<file path="src/rtl/vga_pkg.sv">
`default_nettype none
// ============================================================================
// vga_pkg : shared screen geometry, colour constants and engine state encoding
// Revision: 1.0
// ============================================================================
package vga_pkg;

    localparam int DEF_X_W      = 8;
    localparam int DEF_Y_W      = 7;
    localparam int DEF_COLOUR_W = 3;
    localparam int DEF_SCREEN_W = 160;
    localparam int DEF_SCREEN_H = 120;

    localparam logic [2:0] BLACK = 3'b000;
    localparam logic [2:0] WHITE = 3'b111;

    typedef enum logic [1:0] {
        IDLE = 2'd0,
        DRAW = 2'd1,
        FIN  = 2'd2
    } state_t;

endpackage
`default_nettype wire

</file>
<file path="src/rtl/rect_fill_engine_if.sv">
`default_nettype none
// ============================================================================
// rect_fill_engine_if : request and pixel-plot bundle of the rectangle engine
// Revision: 1.0
// ============================================================================
interface rect_fill_engine_if #(
    parameter int X_W      = vga_pkg::DEF_X_W,
    parameter int Y_W      = vga_pkg::DEF_Y_W,
    parameter int COLOUR_W = vga_pkg::DEF_COLOUR_W
) ();

    logic                start;
    logic [X_W-1:0]      x0;
    logic [Y_W-1:0]      y0;
    logic [X_W-1:0]      w;
    logic [Y_W-1:0]      h;
    logic [COLOUR_W-1:0] fill_colour;
    logic                outline;

    logic [X_W-1:0]      x;
    logic [Y_W-1:0]      y;
    logic [COLOUR_W-1:0] colour;
    logic                plot;
    logic                busy;
    logic                done;

    modport master (
        output start, x0, y0, w, h, fill_colour, outline,
        input  x, y, colour, plot, busy, done
    );

    modport slave (
        input  start, x0, y0, w, h, fill_colour, outline,
        output x, y, colour, plot, busy, done
    );

endinterface
`default_nettype wire

</file>
<file path="src/rtl/raster_counter.sv">
`default_nettype none
// ============================================================================
// raster_counter : 2-D column/row offset counter, column fastest, with last flag
// Revision: 1.0
// ============================================================================
module raster_counter #(
    parameter int COL_W = 8,
    parameter int ROW_W = 7
) (
    input  wire logic             clock,
    input  wire logic             resetn,
    input  wire logic             load,
    input  wire logic             en,
    input  wire logic [COL_W-1:0] col_max,
    input  wire logic [ROW_W-1:0] row_max,
    output logic      [COL_W-1:0] col,
    output logic      [ROW_W-1:0] row,
    output logic                  last
);

    always_ff @(posedge clock or negedge resetn) begin
        if (!resetn) begin
            col <= '0;
            row <= '0;
        end else if (load) begin
            col <= '0;
            row <= '0;
        end else if (en) begin
            if (col == col_max) begin
                col <= '0;
                row <= row + ROW_W'(1);
            end else begin
                col <= col + COL_W'(1);
            end
        end
    end

    assign last = (col == col_max) && (row == row_max);

endmodule
`default_nettype wire

</file>
<file path="src/rtl/rect_fill_engine.sv">
`default_nettype none
// ============================================================================
// rect_fill_engine : one-pixel-per-clock rectangle fill/outline writer with
//                    screen-edge clipping for the VGA adapter plot port
// Revision: 1.0
// ============================================================================
module rect_fill_engine
    import vga_pkg::*;
#(
    parameter int X_W      = DEF_X_W,
    parameter int Y_W      = DEF_Y_W,
    parameter int COLOUR_W = DEF_COLOUR_W,
    parameter int SCREEN_W = DEF_SCREEN_W,
    parameter int SCREEN_H = DEF_SCREEN_H
) (
    input  wire logic         clock,
    input  wire logic         resetn,
    rect_fill_engine_if.slave bus
);

    localparam logic [X_W:0] X_LIM = (X_W+1)'(SCREEN_W);
    localparam logic [Y_W:0] Y_LIM = (Y_W+1)'(SCREEN_H);

    state_t state;
    state_t state_nxt;

    logic [X_W-1:0]      x0_l;
    logic [Y_W-1:0]      y0_l;
    logic [X_W-1:0]      w_l;
    logic [Y_W-1:0]      h_l;
    logic [COLOUR_W-1:0] colour_l;
    logic                outline_l;

    logic                accept;
    logic                empty_req;
    logic                cnt_en;
    logic                busy_c;
    logic                done_c;

    logic [X_W-1:0]      col;
    logic [Y_W-1:0]      row;
    logic [X_W-1:0]      col_max;
    logic [Y_W-1:0]      row_max;
    logic                last;

    logic [X_W:0]        abs_x;
    logic [Y_W:0]        abs_y;
    logic                in_screen;
    logic                on_border;

    assign accept    = (state == IDLE) && bus.start;
    assign empty_req = (bus.w == '0) || (bus.h == '0);

    always_ff @(posedge clock or negedge resetn) begin
        if (!resetn) begin
            state <= IDLE;
        end else begin
            state <= state_nxt;
        end
    end

    // Request fields are captured only on acceptance so later input changes cannot disturb a draw.
    always_ff @(posedge clock or negedge resetn) begin
        if (!resetn) begin
            x0_l      <= '0;
            y0_l      <= '0;
            w_l       <= '0;
            h_l       <= '0;
            colour_l  <= '0;
            outline_l <= 1'b0;
        end else if (accept) begin
            x0_l      <= bus.x0;
            y0_l      <= bus.y0;
            w_l       <= bus.w;
            h_l       <= bus.h;
            colour_l  <= bus.fill_colour;
            outline_l <= bus.outline;
        end
    end

    always_comb begin
        state_nxt = state;
        cnt_en    = 1'b0;
        busy_c    = 1'b0;
        done_c    = 1'b0;
        case (state)
            IDLE: begin
                if (accept) begin
                    state_nxt = empty_req ? FIN : DRAW;
                end
            end
            DRAW: begin
                cnt_en = 1'b1;
                busy_c = 1'b1;
                if (last) begin
                    state_nxt = FIN;
                end
            end
            FIN: begin
                done_c    = 1'b1;
                state_nxt = IDLE;
            end
            default: begin
                state_nxt = IDLE;
            end
        endcase
    end

    assign col_max = w_l - X_W'(1);
    assign row_max = h_l - Y_W'(1);

    raster_counter #(
        .COL_W (X_W),
        .ROW_W (Y_W)
    ) u_raster (
        .clock   (clock),
        .resetn  (resetn),
        .load    (accept),
        .en      (cnt_en),
        .col_max (col_max),
        .row_max (row_max),
        .col     (col),
        .row     (row),
        .last    (last)
    );

    // One extra bit keeps x0+offset from wrapping back onto the visible screen.
    assign abs_x     = {1'b0, x0_l} + {1'b0, col};
    assign abs_y     = {1'b0, y0_l} + {1'b0, row};
    assign in_screen = (abs_x < X_LIM) && (abs_y < Y_LIM);
    assign on_border = (col == '0) || (col == col_max) || (row == '0) || (row == row_max);

    assign bus.x      = abs_x[X_W-1:0];
    assign bus.y      = abs_y[Y_W-1:0];
    assign bus.colour = colour_l;
    assign bus.plot   = busy_c && in_screen && (!outline_l || on_border);
    assign bus.busy   = busy_c;
    assign bus.done   = done_c;

endmodule
`default_nettype wire

</file>
<file path="src/flat_wrapper.sv">
// flat-port wrapper written by rule: the top's interface ports become plain ports
module rect_fill_engine_flat import vga_pkg::*;
#(
    parameter int X_W      = DEF_X_W,
    parameter int Y_W      = DEF_Y_W,
    parameter int COLOUR_W = DEF_COLOUR_W,
    parameter int SCREEN_W = DEF_SCREEN_W,
    parameter int SCREEN_H = DEF_SCREEN_H
)
  (clock, resetn, bus_start, bus_x0, bus_y0, bus_w, bus_h, bus_fill_colour, bus_outline, bus_x, bus_y, bus_colour, bus_plot, bus_busy, bus_done);
  rect_fill_engine_if #(.X_W(X_W), .Y_W(Y_W), .COLOUR_W(COLOUR_W)) bus_i ();
  input  wire logic clock;
  input  wire logic resetn;
  input wire logic [$bits(bus_i.start)-1:0] bus_start;
  input wire logic [$bits(bus_i.x0)-1:0] bus_x0;
  input wire logic [$bits(bus_i.y0)-1:0] bus_y0;
  input wire logic [$bits(bus_i.w)-1:0] bus_w;
  input wire logic [$bits(bus_i.h)-1:0] bus_h;
  input wire logic [$bits(bus_i.fill_colour)-1:0] bus_fill_colour;
  input wire logic [$bits(bus_i.outline)-1:0] bus_outline;
  output wire logic [$bits(bus_i.x)-1:0] bus_x;
  output wire logic [$bits(bus_i.y)-1:0] bus_y;
  output wire logic [$bits(bus_i.colour)-1:0] bus_colour;
  output wire logic [$bits(bus_i.plot)-1:0] bus_plot;
  output wire logic [$bits(bus_i.busy)-1:0] bus_busy;
  output wire logic [$bits(bus_i.done)-1:0] bus_done;
  assign bus_i.start = bus_start;
  assign bus_i.x0 = bus_x0;
  assign bus_i.y0 = bus_y0;
  assign bus_i.w = bus_w;
  assign bus_i.h = bus_h;
  assign bus_i.fill_colour = bus_fill_colour;
  assign bus_i.outline = bus_outline;
  assign bus_x = bus_i.x;
  assign bus_y = bus_i.y;
  assign bus_colour = bus_i.colour;
  assign bus_plot = bus_i.plot;
  assign bus_busy = bus_i.busy;
  assign bus_done = bus_i.done;
  rect_fill_engine #(.X_W(X_W), .Y_W(Y_W), .COLOUR_W(COLOUR_W), .SCREEN_W(SCREEN_W), .SCREEN_H(SCREEN_H)) u_core (.clock(clock), .resetn(resetn), .bus(bus_i));
endmodule
</file>
<file path="config.mk">
export PLATFORM = asap7
export DESIGN_NAME = rect_fill_engine_flat
export DESIGN_NICKNAME = d
export VERILOG_FILES = /design/src/rtl/vga_pkg.sv /design/src/rtl/rect_fill_engine_if.sv /design/src/rtl/raster_counter.sv /design/src/rtl/rect_fill_engine.sv /design/src/flat_wrapper.sv
export SDC_FILE = /design/constraint.sdc
export NUM_CORES = 1
export LEC_CHECK = 0
export ABC_CLOCK_PERIOD_IN_PS = 410
export BUFFER_PORTS_ARGS = -buffer_cell BUFx4_ASAP7_75t_R
export CAP_MARGIN = 15
export CORE_ASPECT_RATIO = 1.2
export CORE_UTILIZATION = 55
export CORNER = BC
export DETAILED_ROUTE_END_ITERATION = 12
export GPL_ROUTABILITY_DRIVEN = 1
export PLACE_DENSITY = 0.89
export SYNTH_ARGS = -nofsm -noshare
export SYNTH_HDL_FRONTEND = slang
export SYNTH_SLANG_ARGS = --single-unit
</file>
<file path="constraint.sdc">
# times in ps, capacitances in fF
create_clock -name clock -period 410 [get_ports clock]
set_input_delay 20.5 -clock clock [delete_from_list [all_inputs] [get_ports clock]]
set_output_delay 20.5 -clock clock [all_outputs]
set_load 2 [all_outputs]
</file>
==> tab_implementation.tex, run 1 <==
\begin{tabular}{lr}
\hline
Metric & Value \\
\hline
\multicolumn{2}{l}{\textbf{STA}} \\
Hold Violations, Final & 0 \\
Setup repair after global routing missed its margin & false \\
Setup-failing EPs final & 0 \\
Tmin final & 397 ps \\
Final WS setup & 13.0 ps \\
Actual slew at the worst max-slew pin & 130 ps \\
Upper clock frequency limit & 2520 MHz \\
Number of max-slew violations in the final report & 0 \\
Post-route clock skew & 4.63 ps \\
Total negative setup slack & 0 ps \\
Post-route clock period utilization & 96.8\% \\
Worst slew margin & 59.3\% \\
\multicolumn{2}{l}{\textbf{Setup path}} \\
Data required time of the critical path & 390 ps \\
Startpoint of the worst register-to-register path & u\_core.u\_raster.col[4] \\
Data arrival time of the critical path & 377 ps \\
Crit Path Category & reg2out \\
Critical path capture point type & primary output \\
Worst path cell trace & NOR2x1 > FAx1 > MAJx2 > MAJx2 > MAJx2 > MAJx2 > INVx1 > FAx1 > XOR2x2 > XNOR2x2 > OAI21x1 > OA211x2 > INVx1 > AOI211x1 > BUFx4 \\
Buffers \& Inverters on Critical Path & 3 \\
Worst r2r path cells & 7 \\
Maximum fanout encountered on the critical timing path & 3 \\
Element type at the critical path start & flop \\
CP max stage delay & 55 ps \\
Max stage delay cell, worst path & DFFASRHQNx1\_ASAP7\_75t\_R \\
Worst flop-to-flop path endpoint & u\_core.u\_raster.col[6] \\
Largest delay contributor family on the critical path & adder cells \\
Critical Path Most Common Cell & MAJx2\_ASAP7\_75t\_R \\
Worst reg-to-reg setup slack & 151 ps \\
\multicolumn{2}{l}{\textbf{Power}} \\
Power per Cell Area & 4290 mW/mm\^{}2 \\
Proportion of total power due to net switching & 26.7\% \\
Combinational Power Share & 10.2\% \\
Worst vdd rail ir drop & 1.66 mV \\
Power share of the sequential group & 52.8\% \\
Leakage power summed over all cells & 40.5 nW \\
Switching power & 0.0701 mW \\
Clk network pwr share & 37.1\% \\
Internal power & 0.192 mW \\
\multicolumn{2}{l}{\textbf{Clock network}} \\
Clock root buffer & BUFx2\_ASAP7\_75t\_R \\
Number of H-tree levels & 2 \\
CTS Sinks & 51 \\
Clock transition time at the flip-flop clock pins of the worst setup and hold paths & 31 ps \\
Clock network latency to the later pin of the worst-skew pair & 43 ps \\
Inserted Clock Buffers & 5 \\
Number of buffers inserted by post-CTS setup repair & 0 \\
Worst-case clock buffer depth & 2 \\
Number of hold buffers added after CTS & 23 \\
Count of cells resized by post-cts repair & 0 \\
Clock tree from TritonCTS & done \\
\multicolumn{2}{l}{\textbf{Global route}} \\
Gr ovfl total & 0 \\
GRT Total Usage & 8.99\% \\
Vias in the first global route & 3374 \\
GRT busiest layer & M3 \\
Largest net degree at the start of global routing & 52 \\
Global routing usage on M4 & 2.83\% \\
Wire length of the first global-routing pass & 1540 um \\
M2 routing resource usage after global routing & 17.7\% \\
GR Layer Usage M3 & 20.1\% \\
\multicolumn{2}{l}{\textbf{Flow run}} \\
Max Cap Viol & 0 \\
\multicolumn{2}{l}{\textbf{Placed design}} \\
Post-DP HPWL & 702 um \\
Routability-driven placement congestion ratio & 0.596 \\
Worst setup timing slack at the placement stage & 63.6 ps \\
Total of buffers placed on input and output ports & 57 \\
\multicolumn{2}{l}{\textbf{Detailed routing}} \\
Wire length on M3 & 508 um \\
DRC viols & 0 \\
Iter 0 DRT Violations & 52 \\
Routed WL & 932 um \\
Detail Route M4 WL & 84 um \\
Vias after detailed routing & 3503 \\
Number of nets still failing antenna checks after routing & 0 \\
Detailed-route wire length per cell & 1.72 um \\
Total routed wire length on the M2 layer & 300 um \\
Initial DRT Pass Iterations & 3 \\
Vias per inst & 6.45 \\
\multicolumn{2}{l}{\textbf{Hold path}} \\
Worst hold path endpoint & u\_core.x0\_l[3] \\
Type of the tightest min-delay check & in2reg \\
Startpoint of the tightest hold check path & bus\_x0[3] \\
Hold Path Cell Cnt & 3 \\
\multicolumn{2}{l}{\textbf{Die}} \\
Starting density of the core & 56.5\% \\
Count of boundary I/O pins & 58 \\
Placement Rows & 38 \\
Vertical die dimension & 12.5 um \\
Placeable core region & 88.6 sq um \\
DIE AREA & 133 sq um \\
Horizontal die dimension & 10.7 um \\
\multicolumn{2}{l}{\textbf{Finish}} \\
Fraction of layout instances using a drive strength above 1 & 41.5\% \\
Layout Nets & 507 \\
Commonest cells after routing, fill and taps aside & 57 x BUFx4\_ASAP7\_75t\_R, 51 x DFFASRHQNx1\_ASAP7\_75t\_R, 51 x TIEHIx1\_ASAP7\_75t\_R \\
Post-layout utilization of the core & 69.0\% \\
P\&R area growth vs syn & 22.1\% \\
Filler cells & 451 \\
Leading cell type in the layout, fill and taps excluded & BUFx4\_ASAP7\_75t\_R \\
Antenna fix cells & 0 \\
\multicolumn{2}{l}{\textbf{Yosys}} \\
Cell count after synthesis & 348 \\
Primary FF master, synth & DFFASRHQNx1\_ASAP7\_75t\_R \\
Per-instance average area after synthesis & 0.144 sq um \\
Yosys reg bits & 51 \\
Share of synthesized flip-flops with an asynchronous set or reset & 100\% \\
Number of distinct library cell variants in the gate-level netlist after synthesis & 39 \\
Number of synthesis warnings & 1 \\
Combined area of all synthesized cells & 50.1 sq um \\
Part of the Yosys area used for sequential elements & 38.6\% \\
\multicolumn{2}{l}{\textbf{Run status}} \\
Status & completed \\
\hline
\end{tabular}
stage by stage:
stage / area (sq um) / instances / total power [mW] / hold slack [ps]
after floorplan: 52.3 / 398 / 0.148 / 3.60
after detailed placement: 58.7 / 511 / 0.165 / 39.8
after global routing: 61.2 / 543 / 0.270 / 0.937
after global placement: 58.7 / 511 / 0.165 / 40.5
after CTS: 61.1 / 542 / 0.263 / 0.663
final: 61.2 / 543 / 0.263 / 4.23
worst register-to-register path: cells and delay by family (launching register included):
kind	cells	stage delay, ps
flops	1	74
xor+xnor	2	61
compound gates	3	59
simple gates	2	53
worst max-delay path by stage:
stage                           startpoint       end  depth (start not counted)
finish                      u_core.x0_l[0]  bus_plot                         15
global route                u_core.x0_l[0]  bus_plot                         15
CTS                         u_core.x0_l[0]  bus_plot                         15
detailed placement          u_core.x0_l[0]  bus_plot                         15
global placement            u_core.x0_l[0]  bus_plot                         15
floorplan           u_core.u_raster.col[1]  bus_plot                         15
power by group through the flow:
stage	clock, mW	sequential (mW)	combinational [mW]
2_1_floorplan	0	0.143	0.00461
3_3_place_gp	0	0.143	0.0214
3_5_place_dp	0	0.143	0.0215
4_1_cts	0.0980	0.139	0.0262
5_1_grt	0.103	0.139	0.0282
6_report	0.0973	0.139	0.0267
cell usage after synthesis (3+ instances only):
cell type | count | area (sq um)
FAx1_ASAP7_75t_R | 4 | 0.816
DFFASRHQNx1_ASAP7_75t_R | 51 | 19.3
OR3x1_ASAP7_75t_R | 5 | 0.437
MAJx2_ASAP7_75t_R | 15 | 1.97
AND4x1_ASAP7_75t_R | 5 | 0.510
AND2x2_ASAP7_75t_R | 20 | 1.75
OA21x2_ASAP7_75t_R | 16 | 1.63
OAI22x1_ASAP7_75t_R | 3 | 0.437
XNOR2x2_ASAP7_75t_R | 20 | 3.21
OAI21x1_ASAP7_75t_R | 5 | 0.583
XOR2x2_ASAP7_75t_R | 17 | 2.73
AO21x1_ASAP7_75t_R | 36 | 3.15
OR4x1_ASAP7_75t_R | 4 | 0.408
NOR2x1_ASAP7_75t_R | 30 | 2.62
AND3x1_ASAP7_75t_R | 13 | 1.14
AOI21x1_ASAP7_75t_R | 6 | 0.700
XNOR2x1_ASAP7_75t_R | 5 | 0.875
INVx1_ASAP7_75t_R | 35 | 1.53
BUFx3_ASAP7_75t_R | 5 | 0.437
AND5x1_ASAP7_75t_R | 5 | 0.583
NAND2x1_ASAP7_75t_R | 7 | 0.612
OA211x2_ASAP7_75t_R | 3 | 0.350
BUFx2_ASAP7_75t_R | 14 | 1.02
NOR3x1_ASAP7_75t_R | 3 | 0.481
metal layers:
metal / vias to the layer above / part of all wire, %
M5: 0 / 4.2
M6: 0 / 0
M4: 38 / 9.0
M7: - / 0
M1: 1322 / -
M3: 190 / 55
M2: 1953 / 32
cell type report:
class	instances	area [sq um]	share of cell area [%]
timing repair buffer	84	7.89	12.9
multi-input combinational	238	27.2	44.5
sequential	51	19.3	31.6
clock buffer	8	0.744	1.22
inverter	35	1.53	2.50
tie	51	2.23	3.65
tap	76	2.22	3.62
kinds of logic after synthesis:
kind of cell | count (synthesis) | synth area share (%)
fa+ha+maj | 19 | 5.56
other cells | 1 | 0.0873
xor+xnor | 42 | 13.6
compound gates | 71 | 14.2
flops | 51 | 38.6
buf+inv | 58 | 6.98
simple gates | 106 | 21.0
sequential cells by signal, summed over array words and instances, names as in the netlist:
| signal | flops |
|---|---|
| u_core.u_raster.col | 8 |
| u_core.w_l | 8 |
| u_core.h_l | 7 |
| u_core.y0_l | 7 |
| u_core.outline_l | 1 |
| u_core.state | 2 |
| u_core.u_raster.row | 7 |
| u_core.bus.colour | 3 |
| u_core.x0_l | 8 |
No activity file was read; power rests on OpenSTA's default activity.
==> inputs of run 2 (changes only) <==
--- a/config.mk
+++ b/config.mk
@@ -5,7 +5,7 @@
 export SDC_FILE = /design/constraint.sdc
 export NUM_CORES = 1
 export LEC_CHECK = 0
-export ABC_CLOCK_PERIOD_IN_PS = 410
+export ABC_CLOCK_PERIOD_IN_PS = 450
 export BUFFER_PORTS_ARGS = -buffer_cell BUFx4_ASAP7_75t_R
 export CAP_MARGIN = 15
 export CORE_ASPECT_RATIO = 1.2
==> constraint.sdc (replaced) <==
# times in ps, capacitances in fF
create_clock -name clock -period 450 [get_ports clock]
set_input_delay 22.5 -clock clock [delete_from_list [all_inputs] [get_ports clock]]
set_output_delay 22.5 -clock clock [all_outputs]
set_load 2 [all_outputs]
==> run 2 against run 1 <==
The run now ends with hold timing unresolved. Sequential share of layout area grew 0.29 points. Core utilization shrank 0.62 points. Clock-buffer cell count shrank 2. First-iteration DRC count grew 33%. Clock skew shrank 1.1 ps. Clock power shrank 29%. Final cell count shrank 0.92%. Worst hold slack lost 4.3 ps. Critical path depth is the same. Via count shrank 2.4%.
==> tab_implementation.tex, run 2 (same netlist as run 1, synthesis figures left out) <==
\begin{tabular}{lr}
\hline
Metric & Value \\
\hline
\multicolumn{2}{l}{\textbf{Run status}} \\
Status & complete, but fails checks \\
Violated checks & hold timing \\
\multicolumn{2}{l}{\textbf{Clock network}} \\
Clock root buffer & BUFx2\_ASAP7\_75t\_R \\
Clock tree from TritonCTS & done \\
Clock transition time at the flip-flop clock pins of the worst setup and hold paths & 30 ps \\
Inserted Clock Buffers & 5 \\
Worst-case clock buffer depth & 2 \\
CTS Sinks & 51 \\
Clock network latency to the later pin of the worst-skew pair & 42 ps \\
Number of H-tree levels & 2 \\
\multicolumn{2}{l}{\textbf{Setup path}} \\
CP startpoint & u\_core.u\_raster.col[1] \\
CP max stage delay & 69 ps \\
Capturing element of the worst setup path & bus\_plot \\
Worst path cell trace & INVx1 > FAx1 > MAJx2 > MAJx2 > MAJx2 > MAJx2 > INVx1 > FAx1 > XOR2x2 > XNOR2x2 > OAI21x1 > OA211x2 > INVx1 > AOI211x1 > BUFx4 \\
Data required time of the critical path & 428 ps \\
Worst r2r path cells & 7 \\
Worst flop-to-flop path endpoint & u\_core.u\_raster.col[6] \\
Max stage delay cell, worst path & DFFASRHQNx1\_ASAP7\_75t\_R \\
Data arrival time of the critical path & 400 ps \\
Element type at the critical path start & flop \\
Crit Path Category & reg2out \\
Startpoint of the worst register-to-register path & u\_core.u\_raster.col[4] \\
Maximum fanout encountered on the critical timing path & 9 \\
Worst reg-to-reg setup slack & 190 ps \\
Critical Path Most Common Cell & MAJx2\_ASAP7\_75t\_R \\
Critical path capture point type & primary output \\
\multicolumn{2}{l}{\textbf{STA}} \\
Upper clock frequency limit & 2370 MHz \\
Actual slew at the worst max-slew pin & 159 ps \\
Tightest hold margin & -0.0555 ps \\
Final WS setup & 27.2 ps \\
Post-route clock skew & 3.48 ps \\
Total negative setup slack & 0 ps \\
Post-route clock period utilization & 94.0\% \\
Number of max-slew violations in the final report & 0 \\
Hold Violations, Final & 1 \\
Setup-failing EPs final & 0 \\
Setup repair after global routing missed its margin & false \\
Tmin final & 423 ps \\
Worst slew margin & 50.4\% \\
\multicolumn{2}{l}{\textbf{Die}} \\
Vertical die dimension & 12.5 um \\
Placeable core region & 88.6 sq um \\
Starting density of the core & 56.5\% \\
Count of boundary I/O pins & 58 \\
Horizontal die dimension & 10.7 um \\
Placement Rows & 38 \\
DIE AREA & 133 sq um \\
\multicolumn{2}{l}{\textbf{Detailed routing}} \\
Vias after detailed routing & 3420 \\
DRC viols & 0 \\
Vias per inst & 6.36 \\
Detailed-route wire length per cell & 1.67 um \\
Initial DRT Pass Iterations & 4 \\
Routed WL & 897 um \\
Number of nets still failing antenna checks after routing & 0 \\
Iter 0 DRT Violations & 69 \\
\multicolumn{2}{l}{\textbf{Power}} \\
Clk network pwr share & 31.3\% \\
Switching power & 0.0616 mW \\
Worst vdd rail ir drop & 1.45 mV \\
Power per Cell Area & 3610 mW/mm\^{}2 \\
Leakage power summed over all cells & 39.9 nW \\
Proportion of total power due to net switching & 28.1\% \\
Internal power & 0.157 mW \\
Combinational Power Share & 11.0\% \\
Power share of the sequential group & 57.7\% \\
\multicolumn{2}{l}{\textbf{Placed design}} \\
Routability-driven placement congestion ratio & 0.586 \\
Total of buffers placed on input and output ports & 57 \\
Post-DP HPWL & 693 um \\
Placed instance count & 509 \\
Worst setup timing slack at the placement stage & 78.0 ps \\
\multicolumn{2}{l}{\textbf{Global route}} \\
Gr ovfl total & 0 \\
Largest net degree at the start of global routing & 52 \\
GRT Total Usage & 8.78\% \\
Vias in the first global route & 3321 \\
Wire length of the first global-routing pass & 1510 um \\
\multicolumn{2}{l}{\textbf{Finish}} \\
Final Non-Filler Cells & 538 \\
Layout Nets & 504 \\
Leading cell type in the layout, fill and taps excluded & BUFx4\_ASAP7\_75t\_R \\
Commonest cells after routing, fill and taps aside & 57 x BUFx4\_ASAP7\_75t\_R, 51 x DFFASRHQNx1\_ASAP7\_75t\_R, 51 x TIEHIx1\_ASAP7\_75t\_R \\
Antenna fix cells & 0 \\
Fraction of layout instances using a drive strength above 1 & 40.9\% \\
Largest registers & u\_core.u\_raster.col x8, u\_core.w\_l x8, u\_core.x0\_l x8 \\
P\&R area growth vs syn & 21.0\% \\
\multicolumn{2}{l}{\textbf{Hold path}} \\
Type of the tightest min-delay check & in2async \\
\multicolumn{2}{l}{\textbf{Flow run}} \\
Max Cap Viol & 0 \\
\hline
\end{tabular}
## run 2: cell types whose count changed in the layout (fill, tap and decap cells not counted)
cell,change
BUFx2_ASAP7_75t_R,-2
BUFx3_ASAP7_75t_R,-2
BUFx12_ASAP7_75t_R,-1
## run 2: worst min path at each step
stage / slack (ps) / endpoint / cells after the start
after global routing: 3 / u_core.h_l[3] / 2
after floorplan: 6 / u_core.bus.colour[0] / 0
after CTS: 5 / u_core.h_l[2] / 2
after detailed placement: 42 / u_core.h_l[2] / 1
final: -0.06 / u_core.h_l[3] / 2
after global placement: 42 / u_core.h_l[2] / 1
## run 2: through the flow
step	util, %	total power, mW	hold slack [ps]	instance area [sq um]
after detailed placement	66.0	0.150	42.5	58.5
after global placement	66.0	0.150	42.3	58.5
final	68.4	0.219	-0.0555	60.6
after CTS	68.4	0.219	4.90	60.6
after floorplan	-	0.135	5.60	52.3
after global routing	68.4	0.225	2.63	60.6
## run 2: timing repair
item | in CTS | in global routing
hold endpoints to repair | 73 | 0
setup endpoints to repair | 0 | 0
gates resized for setup | 0 | 0
setup buffers | 0 | 0
hold buffers | 23 | 0
## run 2: area by class of cell
cell class	instances	area (sq um)
Inverter	35	1.53
Clock buffer	6	0.437
Fill cell	443	28.0
Tie cell	51	2.23
Timing Repair Buffer	81	7.64
Multi-Input combinational cell	238	27.2
Sequential cell	51	19.3
Tap cell	76	2.22
## run 2: critical path, delay by kind of cell, from the launching register on
family | cells | cell delay [ps]
buffers and inverters | 4 | 64
flip-flops | 1 | 69
XOR/XNOR | 2 | 53
AO/OA/AOI/OAI | 3 | 41
adder cells (fa/ha/maj) | 6 | 130
## run 2: power by group through the flow
stage	logic [mW]	clock network, mW	registers [mW]
2_1_floorplan	0.00420	0	0.130
3_3_place_gp	0.0195	0	0.130
3_5_place_dp	0.0196	0	0.130
4_1_cts	0.0239	0.0693	0.126
5_1_grt	0.0254	0.0736	0.126
6_report	0.0241	0.0686	0.126
## run 2: metal layers
metal / routed length, um / global-route usage [%]
M2: 294 / 17.5
M3: 480 / 19.5
M4: 89 / 2.92
M5: 33 / 2.65
M6: 0 / 0
M7: 0 / 0
==> inputs of run 3 (changes only) <==
--- a/config.mk
+++ b/config.mk
@@ -9,11 +9,12 @@
 export BUFFER_PORTS_ARGS = -buffer_cell BUFx4_ASAP7_75t_R
 export CAP_MARGIN = 15
 export CORE_ASPECT_RATIO = 1.2
-export CORE_UTILIZATION = 55
+export CORE_UTILIZATION = 58
 export CORNER = BC
 export DETAILED_ROUTE_END_ITERATION = 12
 export GPL_ROUTABILITY_DRIVEN = 1
-export PLACE_DENSITY = 0.89
+export PLACE_DENSITY = 0.92
+export REMOVE_ABC_BUFFERS = 1
 export SYNTH_ARGS = -nofsm -noshare
 export SYNTH_HDL_FRONTEND = slang
 export SYNTH_SLANG_ARGS = --single-unit
==> run 3 against run 2 <==
The run now ends clean. Register-to-register slack worse by 2 ps. Combinational power is 6% higher. Power increased by 11%. Via count up 1.4%. Sequential share of layout area shrank 0.45 points. Flip-flop and latch count stayed put. First-iteration DRC count is 10% lower. Worst hold slack gained 3.6 ps. Largest power group unchanged.
==> tab_implementation.tex, run 3 (same netlist as run 1, synthesis figures left out) <==
\begin{tabular}{lr}
\hline
Metric & Value \\
\hline
\multicolumn{2}{l}{\textbf{Run status}} \\
Status & completed \\
\multicolumn{2}{l}{\textbf{Die}} \\
Count of boundary I/O pins & 58 \\
Horizontal die dimension & 10.5 um \\
Vertical die dimension & 12.2 um \\
Placement Rows & 37 \\
Placeable core region & 84.2 sq um \\
DIE AREA & 128 sq um \\
Starting density of the core & 59.5\% \\
\multicolumn{2}{l}{\textbf{Finish}} \\
Leading cell type in the layout, fill and taps excluded & BUFx4\_ASAP7\_75t\_R \\
Final Instance Area & 61.5 sq um \\
Antenna fix cells & 0 \\
Commonest cells after routing, fill and taps aside & 57 x BUFx4\_ASAP7\_75t\_R, 51 x DFFASRHQNx1\_ASAP7\_75t\_R, 51 x TIEHIx1\_ASAP7\_75t\_R \\
Post-layout utilization of the core & 73.0\% \\
Layout Nets & 512 \\
P\&R area growth vs syn & 22.7\% \\
Fraction of layout instances using a drive strength above 1 & 42.2\% \\
Largest registers & u\_core.u\_raster.col x8, u\_core.w\_l x8, u\_core.x0\_l x8 \\
\multicolumn{2}{l}{\textbf{Power}} \\
Power per Cell Area & 3970 mW/mm\^{}2 \\
Pwr Total & 0.244 mW \\
Worst vdd rail ir drop & 1.22 mV \\
Clk network pwr share & 37.8\% \\
Power share of the sequential group & 51.7\% \\
Proportion of total power due to net switching & 28.5\% \\
Switching power & 0.0697 mW \\
Combinational Power Share & 10.5\% \\
Leakage power summed over all cells & 40.6 nW \\
Internal power & 0.174 mW \\
\multicolumn{2}{l}{\textbf{Clock network}} \\
Count of cells resized by post-cts repair & 0 \\
Clock network latency to the later pin of the worst-skew pair & 46 ps \\
CTS Sinks & 51 \\
Inserted Clock Buffers & 5 \\
Number of H-tree levels & 2 \\
Worst-case clock buffer depth & 2 \\
Number of buffers inserted by post-CTS setup repair & 0 \\
Clock root buffer & BUFx2\_ASAP7\_75t\_R \\
Clock tree from TritonCTS & done \\
Clock transition time at the flip-flop clock pins of the worst setup and hold paths & 37 ps \\
\multicolumn{2}{l}{\textbf{Detailed routing}} \\
Detail Route M4 WL & 77 um \\
Vias after detailed routing & 3467 \\
DRC viols & 0 \\
Detailed-route wire length per cell & 1.63 um \\
Vias per inst & 6.35 \\
Initial DRT Pass Iterations & 2 \\
Routed WL & 891 um \\
Iter 0 DRT Violations & 62 \\
Total routed wire length on the M2 layer & 314 um \\
Number of nets still failing antenna checks after routing & 0 \\
Highest metal layer with signal wires & M5 \\
Wire length on M3 & 464 um \\
\multicolumn{2}{l}{\textbf{STA}} \\
Post-route clock period utilization & 94.6\% \\
Post-route clock skew & 4.81 ps \\
Worst slew margin & 55.0\% \\
Hold Violations, Final & 0 \\
Setup repair after global routing missed its margin & false \\
Upper clock frequency limit & 2350 MHz \\
Setup-failing EPs final & 0 \\
Tmin final & 426 ps \\
Number of max-slew violations in the final report & 0 \\
Actual slew at the worst max-slew pin & 144 ps \\
Total negative setup slack & 0 ps \\
\multicolumn{2}{l}{\textbf{Setup path}} \\
Instance count on the critical path & 15 \\
Worst r2r path cells & 7 \\
Worst flop-to-flop path endpoint & u\_core.u\_raster.col[6] \\
Max stage delay cell, worst path & DFFASRHQNx1\_ASAP7\_75t\_R \\
Data arrival time of the critical path & 403 ps \\
Startpoint of the worst register-to-register path & u\_core.u\_raster.col[4] \\
Worst reg-to-reg setup slack & 187 ps \\
Critical Path Most Common Cell & MAJx2\_ASAP7\_75t\_R \\
Worst path cell trace & INVx1 > FAx1 > MAJx2 > MAJx2 > MAJx2 > MAJx2 > INVx1 > FAx1 > XOR2x2 > XNOR2x2 > OAI21x1 > OA211x2 > INVx1 > AOI211x1 > BUFx4 \\
Capturing element of the worst setup path & bus\_plot \\
Crit Path Category & reg2out \\
CP startpoint & u\_core.u\_raster.col[1] \\
CP max stage delay & 69 ps \\
Element type at the critical path start & flop \\
Buffers \& Inverters on Critical Path & 4 \\
Data required time of the critical path & 428 ps \\
Maximum fanout encountered on the critical timing path & 9 \\
Largest delay contributor family on the critical path & adder cells \\
Critical path capture point type & primary output \\
\multicolumn{2}{l}{\textbf{Global route}} \\
Vias in the first global route & 3361 \\
Wire length of the first global-routing pass & 1520 um \\
Largest net degree at the start of global routing & 52 \\
Gr ovfl total & 0 \\
GRT Total Usage & 9.03\% \\
\multicolumn{2}{l}{\textbf{Hold path}} \\
Type of the tightest min-delay check & in2reg \\
\multicolumn{2}{l}{\textbf{Flow run}} \\
Max Cap Viol & 0 \\
\multicolumn{2}{l}{\textbf{Placed design}} \\
Post-DP HPWL & 656 um \\
Total of buffers placed on input and output ports & 57 \\
Routability-driven placement congestion ratio & 0.558 \\
Placed cell areas & 58.4 sq um \\
\hline
\end{tabular}
-- run 3: changes by cell type in the layout (fill, tap and decap cells not counted), sizes merged --
cell,change
INV,+2
BUF,+8
-- run 3: layout make-up --
class	instances	area, sq um
Inverter	35	1.53
Clock inverter	2	0.175
Tie cell	51	2.23
Fill cell	429	22.7
Multi-Input combinational cell	238	27.2
Timing Repair Buffer	89	8.22
Clock buffer	6	0.598
Sequential cell	51	19.3
Tap cell	74	2.16
-- run 3: per-layer routing --
| layer | GRT usage, % | vias up |
|---|---|---|
| M1 | - | 1333 |
| M2 | 19.3 | 1896 |
| M3 | 19.1 | 206 |
| M4 | 2.68 | 32 |
| M5 | 3.09 | 0 |
| M6 | 0 | 0 |
| M7 | 0 | - |
-- run 3: tightest hold or removal path: stages --
cell                delay [ps]
BUFx2_ASAP7_75t_R           10
BUFx4_ASAP7_75t_R           17
AO21x1_ASAP7_75t_R          15
-- run 3: worst min path at each step --
stage | start | end | slack (ps) | depth (start not counted)
detailed placement | resetn | u_core.x0_l[0] | 42 | 1
finish | bus_h[1] | u_core.h_l[1] | 4 | 3
global placement | resetn | u_core.x0_l[0] | 42 | 1
global route | bus_x0[1] | u_core.x0_l[1] | 0.7 | 3
CTS | resetn | u_core.x0_l[0] | 1 | 2
floorplan | resetn | u_core.bus.colour[0] | 6 | 0
-- run 3: what timing repair did --
action,in CTS,in global routing
endpoints found under the setup margin,0,0
hold buffers,23,8
endpoints found under the hold margin,73,8
-- run 3: power by group through the flow --
stage / clock network (mW) / registers (mW) / logic, mW
detailed placement: 0 / 0.130 / 0.0195
CTS: 0.0927 / 0.126 / 0.0239
global placement: 0 / 0.130 / 0.0194
floorplan: 0 / 0.130 / 0.00420
global route: 0.0973 / 0.126 / 0.0270
finish: 0.0923 / 0.126 / 0.0256
-- run 3: per-stage QoR --
| step | cells | setup WS (ps) | hold slack (ps) |
|---|---|---|---|
| finish | 546 | 24.5 | 3.51 |
| CTS | 538 | 21.4 | 1.24 |
| global route | 546 | 6.48 | 0.721 |
| floorplan | 375 | 105 | 5.60 |
| detailed placement | 507 | 74.7 | 42.2 |
| global placement | 507 | 81.6 | 42.2 |
